===== config.mk =====
export PLATFORM = asap7
export DESIGN_NAME = main_mem_arbiter
export DESIGN_NICKNAME = d
export VERILOG_FILES = /design/src/rtl/main_mem_arbiter.sv
export SDC_FILE = /design/constraint.sdc
export NUM_CORES = 1
export LEC_CHECK = 0
export ABC_AREA = 1
export BUFFER_PORTS_ARGS = -buffer_cell BUFx2_ASAP7_75t_R
export CORE_ASPECT_RATIO = 1.25
export CORE_UTILIZATION = 55
export CORNER = TC
export CTS_CLUSTER_SIZE = 40
export DETAILED_ROUTE_END_ITERATION = 12
export PLACE_DENSITY_LB_ADDON = 0.25
export SYNTH_ARGS = -nofsm -noshare
export SYNTH_HDL_FRONTEND = slang
export SYNTH_SLANG_ARGS = --single-unit

===== constraint.sdc =====
# times in ps, capacitances in fF
create_clock -name clk -period 486 [get_ports clk]
set_input_delay 97.2 -clock clk [delete_from_list [all_inputs] [get_ports clk]]
set_output_delay 97.2 -clock clk [all_outputs]
set_load 10 [all_outputs]

===== src/rtl/main_mem_arbiter.sv =====
// main_mem_arbiter: round-robin sharing of one memory port between two masters with in-order read response routing
module main_mem_arbiter #(
  parameter int ADDR_W = 32,
  parameter int DATA_W = 32,
  parameter int MAX_OUTSTANDING = 4
) (
  input  logic              clk,
  input  logic              reset,
  input  logic              m0_req_valid,
  output logic              m0_req_ready,
  input  logic              m0_req_write,
  input  logic [ADDR_W-1:0] m0_req_addr,
  input  logic [DATA_W-1:0] m0_req_data,
  output logic              m0_resp_valid,
  output logic [DATA_W-1:0] m0_resp_data,
  input  logic              m1_req_valid,
  output logic              m1_req_ready,
  input  logic              m1_req_write,
  input  logic [ADDR_W-1:0] m1_req_addr,
  input  logic [DATA_W-1:0] m1_req_data,
  output logic              m1_resp_valid,
  output logic [DATA_W-1:0] m1_resp_data,
  output logic              mem_req_valid,
  input  logic              mem_req_ready,
  output logic              mem_req_write,
  output logic [ADDR_W-1:0] mem_req_addr,
  output logic [DATA_W-1:0] mem_req_data,
  input  logic              mem_resp_valid,
  input  logic [DATA_W-1:0] mem_resp_data,
  output logic              err_unexpected_resp
);
  localparam int PW = $clog2(MAX_OUTSTANDING);
  logic [PW:0] count;
  logic [PW-1:0] wr_ptr, rd_ptr;
  logic [MAX_OUTSTANDING-1:0] owner;
  logic last_grant, slot_free, full, elig0, elig1, grant0, grant1, push, pop, head;
  // Eligibility and round-robin grant; the full check uses the registered count so a same-cycle pop never frees a slot
  always_comb begin
    slot_free = !mem_req_valid || mem_req_ready;
    full = count == (PW+1)'(MAX_OUTSTANDING);
    elig0 = m0_req_valid && slot_free && (m0_req_write || !full);
    elig1 = m1_req_valid && slot_free && (m1_req_write || !full);
    grant0 = elig0 && (!elig1 || last_grant);
    grant1 = elig1 && (!elig0 || !last_grant);
    push = grant0 ? !m0_req_write : (grant1 && !m1_req_write);
    pop = mem_resp_valid && count != '0;
    head = owner[rd_ptr];
  end
  assign m0_req_ready = grant0;
  assign m1_req_ready = grant1;
  // Request register: loads the winner, otherwise holds until memory accepts
  always_ff @(posedge clk) begin
    if (reset) begin
      mem_req_valid <= 1'b0;
      mem_req_write <= 1'b0;
      mem_req_addr <= '0;
      mem_req_data <= '0;
      last_grant <= 1'b1;
    end else if (grant0 || grant1) begin
      mem_req_valid <= 1'b1;
      mem_req_write <= grant0 ? m0_req_write : m1_req_write;
      mem_req_addr <= grant0 ? m0_req_addr : m1_req_addr;
      mem_req_data <= grant0 ? m0_req_data : m1_req_data;
      last_grant <= grant1;
    end else if (mem_req_ready) begin
      mem_req_valid <= 1'b0;
    end
  end
  // Owner FIFO: records which master issued each outstanding read
  always_ff @(posedge clk) begin
    if (reset) begin
      count <= '0;
      wr_ptr <= '0;
      rd_ptr <= '0;
      owner <= '0;
    end else begin
      if (push) owner[wr_ptr] <= grant1;
      if (push) wr_ptr <= wr_ptr + PW'(1);
      if (pop) rd_ptr <= rd_ptr + PW'(1);
      count <= count + (PW+1)'(push) - (PW+1)'(pop);
    end
  end
  // Registered response routing and sticky unexpected-response flag
  always_ff @(posedge clk) begin
    if (reset) begin
      m0_resp_valid <= 1'b0;
      m1_resp_valid <= 1'b0;
      m0_resp_data <= '0;
      m1_resp_data <= '0;
      err_unexpected_resp <= 1'b0;
    end else begin
      m0_resp_valid <= pop && !head;
      m1_resp_valid <= pop && head;
      if (pop && !head) m0_resp_data <= mem_resp_data;
      if (pop && head) m1_resp_data <= mem_resp_data;
      err_unexpected_resp <= err_unexpected_resp || (mem_resp_valid && count == '0);
    end
  end
endmodule


==> Yosys cells after proc, flatten, opt, wreduce, memory -nomap -nowiden <==
Index checks and enable logic that the tools add are counted.
{ "classes": {"add_sub_neg": 4, "multipliers": 0, "div": 0, "n_lt_le_gt_ge": 3, "n_eq_ne": 1, "shifts": 0, "muxes": 11, "n_bitwise": 0, "n_reduce_logical": 30} }
{ "op_table": {"columns": ["cell", "count"], "rows": [
  ["$mux 32", 2],
  ["$logic_and 1x1->1", 12],
  ["$logic_not 1->1", 8],
  ["$logic_or 1x1->1", 7],
  ["$lt 2x3->1 const B", 2],
  ["$mux 1", 6],
  ["$add 2x1->2 const B", 2],
  ["$bwmux 4", 1],
  ["$add 3x1->3", 1],
  ["$eq 3x3->1 const B", 1],
  ["$logic_not 3->1", 1],
  ["$reduce_bool 3->1", 1],
  ["$sub 3x1->3", 1],
  ["$bmux 1 s2", 1],
  ["$demux 1 s2", 1],
  ["$ge 2x1->1 const B", 1],
  ["$reduce_bool 2->1", 1]
]} }
{ "totals": {"regBits": 145, "latch_bits": 0, "ramBits": 0, "mem_bits_ro": 0, "inputBits": 168, "out_inout_bits": 135, "word_cells": 63, "n_memories": 0} }

==> Longest topological paths before layout <==
Gate-level depths: netlist of run 1.
{ "logic_depth": {"depth_word": 11, "ltp_mapped": 11, "depth_no_buf": 10} }

==> Least setup slack after synthesis of run 1 <==
No wires, ideal clock.
{ "synth_timing": {"kind": "register to register", "start": "register count[1]", "end": "register count[2]", "setup_ps": 20.5, "arrival_ps": 329.0, "t_required_ps": 465.5, "setup_slack_ps": 136.5, "path_stages_with_launch": 12, "path_buffers": 1, "synth_period_minus_slack_ps": 349.5, "cell_sequence": "DFFHQNx1 -> NAND2x2 -> NOR2x2 -> AOI21x1 -> AOI21x1 -> BUFx6f -> NAND2x1 -> AOI21x1 -> OA21x2 -> FAx1 -> XOR2x2 -> NOR2x1"} }
{ "synth_between": {"elab_chain_len": 11, "word_cells_on_any_way": 18, "classes_between": "2 x add/sub; 1 x eq/ne; 1 x mux; 14 x reduce/logical"} }
{ "synth_lines": {"columns": ["item", "line", "text"], "rows": [
  ["from (decl)", "33", "logic [PW:0] count;"],
  ["from (signal assigned)", "80", "count <= count + (PW+1)'(push) - (PW+1)'(pop);"],
  ["$eq 3x3->1 (*)", "40", "full = count == (PW+1)'(MAX_OUTSTANDING);"],
  ["$logic_not 1->1 (*)", "41, 42", null],
  ["$logic_or 1x1->1", "41", "elig0 = m0_req_valid && slot_free && (m0_req_write || !full);"],
  ["$logic_and 1x1->1", "41", null],
  ["$logic_not 1->1", "44", "grant1 = elig1 && (!elig0 || !last_grant);"],
  ["$logic_or 1x1->1", "44", null],
  ["$logic_and 1x1->1 (*)", "44", null],
  ["net m1_req_ready", "17", "output logic m1_req_ready,"],
  ["$logic_and 1x1->1 (*)", "45", "push = grant0 ? !m0_req_write : (grant1 && !m1_req_write);"],
  ["$mux 1 (*)", "45", null],
  ["$add 3x1->3 (*)", "80", null],
  ["$sub 3x1->3 (*)", "80", null]
]} }
The timed path passes the listed nets; every way through them passes the cells marked *.
A chain may end at the register's enable or synchronous reset.

==> Worst setup path in the final report of run 1 <==
{ "layout_timing": {"start": "register count[1]", "end": "output port m0_req_ready"} }
{ "layout_between": {"elab_chain_len": 7, "word_cells_on_any_way": 9, "classes_between": "1 x eq/ne; 8 x reduce/logical"} }
{ "layout_lines": {"columns": ["item", "line", "text"], "rows": [
  ["$eq 3x3->1 (*)", "40", null],
  ["$logic_not 1->1 (*)", "41, 42", null],
  ["$logic_or 1x1->1", "42", "elig1 = m1_req_valid && slot_free && (m1_req_write || !full);"],
  ["$logic_and 1x1->1", "42", null],
  ["$logic_not 1->1", "43", "grant0 = elig0 && (!elig1 || last_grant);"],
  ["$logic_or 1x1->1", "43", null],
  ["$logic_and 1x1->1 (*)", "43", null],
  ["to (decl)", "10", "output logic m0_req_ready,"]
]} }
Mark *: on every way between the ends. The rest lies on a longest branch, timed or not.

==> out/summary.txt, run 1 <==
clock buffer depth -> 2
Vias -> 7,791
Synth Cell Area -> 102 um2
CP Launch Type -> flip-flop
pwr/cell area -> 12,000 nW/um2
Lkg Pwr -> 117 nW
Mapped Nets -> 1,015
Resize count post-CTS -> 0
Clk pin slew, worst setup/hold paths -> 17 ps
min Tclk post-route -> 428 ps
share of the yosys chip area belonging to registers -> 41.3%
Initial Util -> 55.7%
die width -> 14.2 um
Yosys warnings -> 1
drt via density -> 6.27
fillcell total -> 1,015
share of cells above drive strength 1 -> 55.0%
CTS tree -> built
max cap viols -> 0
Yosys cell types -> 28
Cell Rows -> 56
largest net degree at the start of global routing -> 66
Reg-to-Reg End -> mem_req_addr[26]
Detail Placement HPWL -> 1.67 mm
DR iter-0 viols -> 220
Setup Skew -> 5.69 ps
Sink Count -> 145
hold depth -> 2
Rel. slew slack -> 21.1%
Area Overhead vs Synth -> 26.0%
CTS buffer count -> 17
Min-Delay Endpoint -> count[1]
Yosys reg bits -> 145
Placer Congestion -> 0.579
Fin Hold WS -> 45.2 ps
vias in the first global route -> 7,492
Final Max Slew Viols -> 0
Data arrival, critical path -> 331 ps
final antenna diode count -> 0
clock root cell -> BUFx4
Routed Antenna Nets -> 0
post-route insts no fill -> 1,242
crit end category -> primary output
status -> finished clean
VDD IR-drop max -> 3.54 mV
port buffer count -> 302
Hold Path Origin -> reset
postcts setup bufs -> 0
CTS H-Tree Depth -> 4
CP Data Required Time -> 389 ps
Cells after Synth -> 846
Setup-failing EPs final -> 0
crit-path cells -> NAND3x1, OAI21x1, AOI21x1, BUFx2
final hold vios -> 0
Pre-antenna DRT Iters -> 4
part of the cycle the worst path needs -> 88.1%
R2R Setup Slk -> 85 ps
I/O pin cnt -> 303
slowest stage cell, crit path -> DFFHQNx1
WS Path Type -> flip-flop to primary output
RR Startpoint -> count[1]
Clk Latency, worst-skew pair -> 83 ps
Die ar. -> 245 um2
Core Box Area -> 184 um2
placed cell count -> 1,210
grt ovf -> 0
setup TNS -> 0 ps
Max FO, Critical Path -> 12
syn avg cell area -> 0.121 um2
total wire length -> 2.24 mm
WL per Instance -> 1.80 um
Die H -> 17.2 um
DRC errors left -> 0
Hold Buf Count CTS -> 0
Slew @ Worst Pin -> 252 ps
RSZ-0062 raised after global routing -> false
nets -> 1,286
GRT Total Usage -> 11.2%
Tightest Hold Check Type -> input pin to flip-flop
reg2reg path depth -> 8
slowest stage delay, CP -> 80 ps
first-pass GRT wire length -> 3.55 mm
FMAX -> 2340 MHz
## power by group
part           switching [W]  internal [W]
sequential         0.0000376      0.000477
combinational       0.000445      0.000251
clock               0.000154      0.000186
total               0.000637      0.000914
## through the flow
stage | utilization [%] | instance area, um2 | setup slack [ps] | power [W]
after global placement | 67.2 | 123 | 99.3 | 0.00122
after CTS | 70.1 | 129 | 55.6 | 0.00156
after detailed placement | 67.2 | 123 | 94.6 | 0.00122
after floorplan | - | 102 | 136 | 0.00111
final | 70.1 | 129 | 58.1 | 0.00155
after global routing | 70.1 | 129 | 43.6 | 0.00159
## worst max-delay path by stage
stage                             endpoint          start  cells past startpoint  slack, ps
after global placement     mem_req_addr[1]  mem_req_ready                      9         99
after detailed placement  mem_req_data[23]  mem_req_ready                      9         95
after floorplan                   count[2]       count[1]                     11        136
final                         m0_req_ready       count[1]                      4         58
after CTS                     m0_req_ready       count[1]                      4         56
after global routing          m0_req_ready       count[1]                      4         44
## cell usage in the layout (no fill, tap or decap), drive strengths merged
master	Yosys	final
OAI21	12	12
AO21	70	70
DFFHQN	145	145
AOI211	1	1
XNOR2	1	1
NOR3	1	1
OA22	1	1
OR3	2	2
INV	181	192
OA21	133	133
AND4	1	1
AND2	69	69
NAND2	74	74
NAND3	3	3
FA	1	1
OA211	65	65
AOI21	8	8
NOR2	15	15
OR2	1	1
BUF	59	331
XOR2	1	1
AND3	2	2
CKINVDC	0	1
## worst max-delay path: cells and delay by family (launching register included)
family | cells | cell delay [ps]
DFF | 1 | 80
and+or+nand+nor | 1 | 42
AOI/OAI and AO/OA | 2 | 68
buffers and inverters | 1 | 56
## metal layers
| layer | vias to the layer above | track usage, % | wire length (um) |
|---|---|---|---|
| M1 | 3216 | - | - |
| M2 | 3903 | 22.8 | 758 |
| M3 | 531 | 19.9 | 968 |
| M4 | 141 | 7.99 | 372 |
| M5 | 0 | 4.96 | 137 |
| M6 | 0 | 0 | 0 |
| M7 | - | 0 | 0 |
## cells in the mapped netlist
library cell | instances | share of area [%]
NOR2x1 | 13 | 1.1
NOR2x2 | 2 | 0.29
OAI21x1 | 12 | 1.4
BUFx3 | 7 | 0.60
BUFx6f | 11 | 1.6
DFFHQNx1 | 145 | 41
BUFx2 | 41 | 2.9
INVx1 | 180 | 7.7
OR3x1 | 2 | 0.17
FAx1 | 1 | 0.20
AND3x1 | 2 | 0.17
OA21x2 | 133 | 13
XOR2x2 | 1 | 0.16
OR2x2 | 1 | 0.086
AOI211x1 | 1 | 0.17
OA211x2 | 65 | 7.4
AND2x4 | 20 | 2.9
INVx2 | 1 | 0.057
NAND3x1 | 3 | 0.47
AND4x2 | 1 | 0.11
NAND2x1 | 72 | 6.2
NAND2x2 | 2 | 0.29
XNOR2x2 | 1 | 0.16
NOR3x1 | 1 | 0.16
OA22x2 | 1 | 0.14
AO21x1 | 70 | 6.0
AOI21x1 | 8 | 0.91
AND2x2 | 49 | 4.2
## layout make-up
class | count | area (um2) | area share [%]
clock inverters | 12 | 1.39 | 1.07
flip-flops and latches | 145 | 42.3 | 32.8
clock buffers | 20 | 4.04 | 3.13
well taps | 112 | 3.27 | 2.53
repair buffers | 311 | 23.0 | 17.9
inverters | 181 | 7.98 | 6.19
multi-input cells | 461 | 46.9 | 36.4
## sequential cells by signal (all words and copies together) (netlist names)
register             cells
rd_ptr                   2
mem_req_data            32
m1_resp_valid            1
mem_req_addr            32
count                    3
wr_ptr                   2
last_grant               1
owner                    4
mem_req_valid            1
mem_req_write            1
err_unexpected_resp      1
m0_resp_data            32
m1_resp_data            32
m0_resp_valid            1
## kinds of logic (layout without fill, tap and decap cells)
logic type                 Yosys count  in the layout  synth area share (%)
adders and majority gates            1              1                 0.200
and+or+nand+nor                    168            168                  16.0
xor gates and xnor gates             2              2                 0.314
AOI/OAI and AO/OA                  290            290                  29.3
buffers and inverters              240            524                  12.8
DFF                                145            145                  41.3
(Power assumes the default switching activity.)
==> inputs of run 2 (changes only) <==
==> constraint.sdc (replaced) <==
# times in ps, capacitances in fF
create_clock -name clk -period 486 [get_ports clk]
set_input_delay 0 -clock clk [delete_from_list [all_inputs] [get_ports clk]]
set_output_delay 0 -clock clk [all_outputs]
set_load 10 [all_outputs]
==> out/summary.txt, run 2 (synthesis results as in run 1) <==
status -> finished clean
share of cells above drive strength 1 -> 66.8% (+12 points)
CTS H-Tree Depth -> 4 (unchanged)
CP Data Required Time -> 563 ps (+174 ps)
slowest stage delay, CP -> 79 ps (about the same)
Area Overhead vs Synth -> 56.9%
grt ovf -> 0 (unchanged)
DRC errors left -> 0 (unchanged)
Fin Hold WS -> 3.18 ps (-42.0 ps)
Int Pwr -> 0.00108 W (+18%)
clock root cell -> BUFx4
Crit path max-delay family -> buffers and inverters
vias in the first global route -> 9,390 (+25%)
Sink Count -> 145 (unchanged)
CTS buffer count -> 17 (unchanged)
most common cell after layout, fill and taps aside -> BUFx2
Max FO, Critical Path -> 64 (+52)
CP Launch Type -> flip-flop
sequential power share -> 29.1% (-4.1 points)
I/O pin cnt -> 303 (unchanged)
combinational share of power -> 46.9% (+2.0 points)
Clk Latency, worst-skew pair -> 85 ps (+2 ps)
Die H -> 17.2 um (unchanged)
DR iter-0 viols -> 176 (-20%)
Clk pin slew, worst setup/hold paths -> 17 ps (about the same)
first-pass GRT wire length -> 4.45 mm (+25%)
total wire length -> 3.46 mm (+55%)
part of the cycle the worst path needs -> 87.7% (-0.30 points)
FMAX -> 2340 MHz (+0.35%)
port buffer count -> 302 (unchanged)
min Tclk post-route -> 426 ps (-1.48 ps)
Lkg Pwr -> 150 nW (+28%)
Clk pwr share -> 24.0% (+2.1 points)
crit-path cells -> NAND2x2, NOR2x2, AOI21x1, OAI21x1, BUFx3, AND2x4, AO21x1, BUFx2, OA21x2, BUFx2
Data arrival, critical path -> 503 ps (+173 ps)
postcts setup bufs -> 0 (unchanged)
fillcell total -> 595 (-41%)
pwr/cell area -> 11,100 nW/um2 (-7.6%)
sw power -> 0.000708 W (+11%)
GRT Total Usage -> 14.1% (+3.0 points)
Routed Antenna Nets -> 0 (unchanged)
switch share -> 39.7% (-1.4 points)
Rel. slew slack -> 33.2% (+12 points)
WL per Instance -> 2.11 um (+17%)
Detail Placement HPWL -> 1.67 mm (about the same)
M4 Wirelength -> 525 um (+41%)
Die ar. -> 245 um2 (unchanged)
Tightest Hold Check Type -> input pin to flip-flop
CTS tree -> built
Final Max Slew Viols -> 0 (unchanged)
M3 WL -> 1.75 mm (+81%)
final antenna diode count -> 0 (unchanged)
setup TNS -> 0 ps (unchanged)
most frequent cells in the layout -> BUFx2 (705), INVx1 (178), DFFHQNx1 (145)
Vias -> 10.7k (+37%)
Setup-failing EPs final -> 0 (unchanged)
Pwr Total -> 0.00178 W (+15%)
WS Path Type -> flip-flop to flip-flop
Initial Util -> 55.7% (unchanged)
Core Box Area -> 184 um2 (unchanged)
Crit path top cell by count -> BUFx2
Resize count post-CTS -> 0 (unchanged)
Pre-antenna DRT Iters -> 6 (+2)
crit end category -> flip-flop
nets -> 1,688 (+31%)
slowest stage cell, crit path -> DFFHQNx1
final hold vios -> 0 (unchanged)
drt via density -> 6.48 (+3.3%)
clock buffer depth -> 2 (unchanged)
Setup Skew -> 5.85 ps (+0.160 ps)
Cell Rows -> 56 (unchanged)
wl on M2 -> 983 um (+30%)
Slew @ Worst Pin -> 214 ps (-38.8 ps)
VDD IR-drop max -> 3.82 mV (+8.0%)
max cap viols -> 0 (unchanged)
largest net degree at the start of global routing -> 72 (+9.1%)
CP Buf/Inv Count -> 3 (+2)
die width -> 14.2 um (unchanged)
Placer Congestion -> 0.602 (+3.8%)
post-layout util -> 87.3% (+17 points)
RSZ-0062 raised after global routing -> false
[run 2: cell type report]
type / instances / area [um2] / area share (%)
flip-flops and latches: 145 / 42.3 / 26.4
inverters: 181 / 7.98 / 4.97
repair buffers: 713 / 52.3 / 32.6
clock buffers: 23 / 5.63 / 3.51
clock inverters: 9 / 2.08 / 1.30
multi-input cells: 461 / 46.9 / 29.2
well taps: 112 / 3.27 / 2.04
[run 2: worst paths after layout]
check	startpoint	endpoint	slack [ps]	depth (start not counted)
worst min-delay path	mem_resp_data[4]	m0_resp_data[4]	3	5
worst min register to register	err_unexpected_resp	err_unexpected_resp	69	2
worst max register to register	count[1]	mem_req_addr[31]	60	10
worst max-delay path	count[1]	mem_req_addr[31]	60	10
[run 2: power groups by stage]
stage / clock (W) / sequential [W] / combinational (W)
6_report: 0.000428 / 0.000519 / 0.000837
5_1_grt: 0.000438 / 0.000522 / 0.000857
4_1_cts: 0.000426 / 0.000516 / 0.000774
3_5_place_dp: 0 / 0.000528 / 0.000696
3_3_place_gp: 0 / 0.000527 / 0.000693
2_1_floorplan: 0 / 0.000524 / 0.000589
[run 2: per-stage QoR]
step	cells	setup slack, ps	cell area, um2
6_report	1644	59.6	160
5_1_grt	1644	52.4	160
4_1_cts	1492	82.8	149
3_5_place_dp	1210	119	123
3_3_place_gp	1210	126	123
2_1_floorplan	846	136	102
[run 2: layer usage]
metal | track usage (%) | share of wire, % | vias to the layer above
M1 | - | - | 4020
M2 | 27.1 | 28 | 5385
M3 | 28.1 | 51 | 1043
M4 | 8.62 | 15 | 202
M5 | 5.74 | 5.7 | 0
M6 | 0 | 0 | 0
M7 | 0 | 0 | -
[run 2: repair_timing]
action,CTS,global route
hold buffers,250,152
hold endpoints to repair,144,85
endpoints found under the setup margin,0,0
[run 2: worst reg2reg max path: stages (launching register included)]
cell and delay, ps:
DFFHQNx1 79, NAND2x2 28, NOR2x2 16, AOI21x1 34, OAI21x1 24, BUFx3 66
AND2x4 87, AO21x1 22, BUFx2 20, OA21x2 23, BUFx2 20
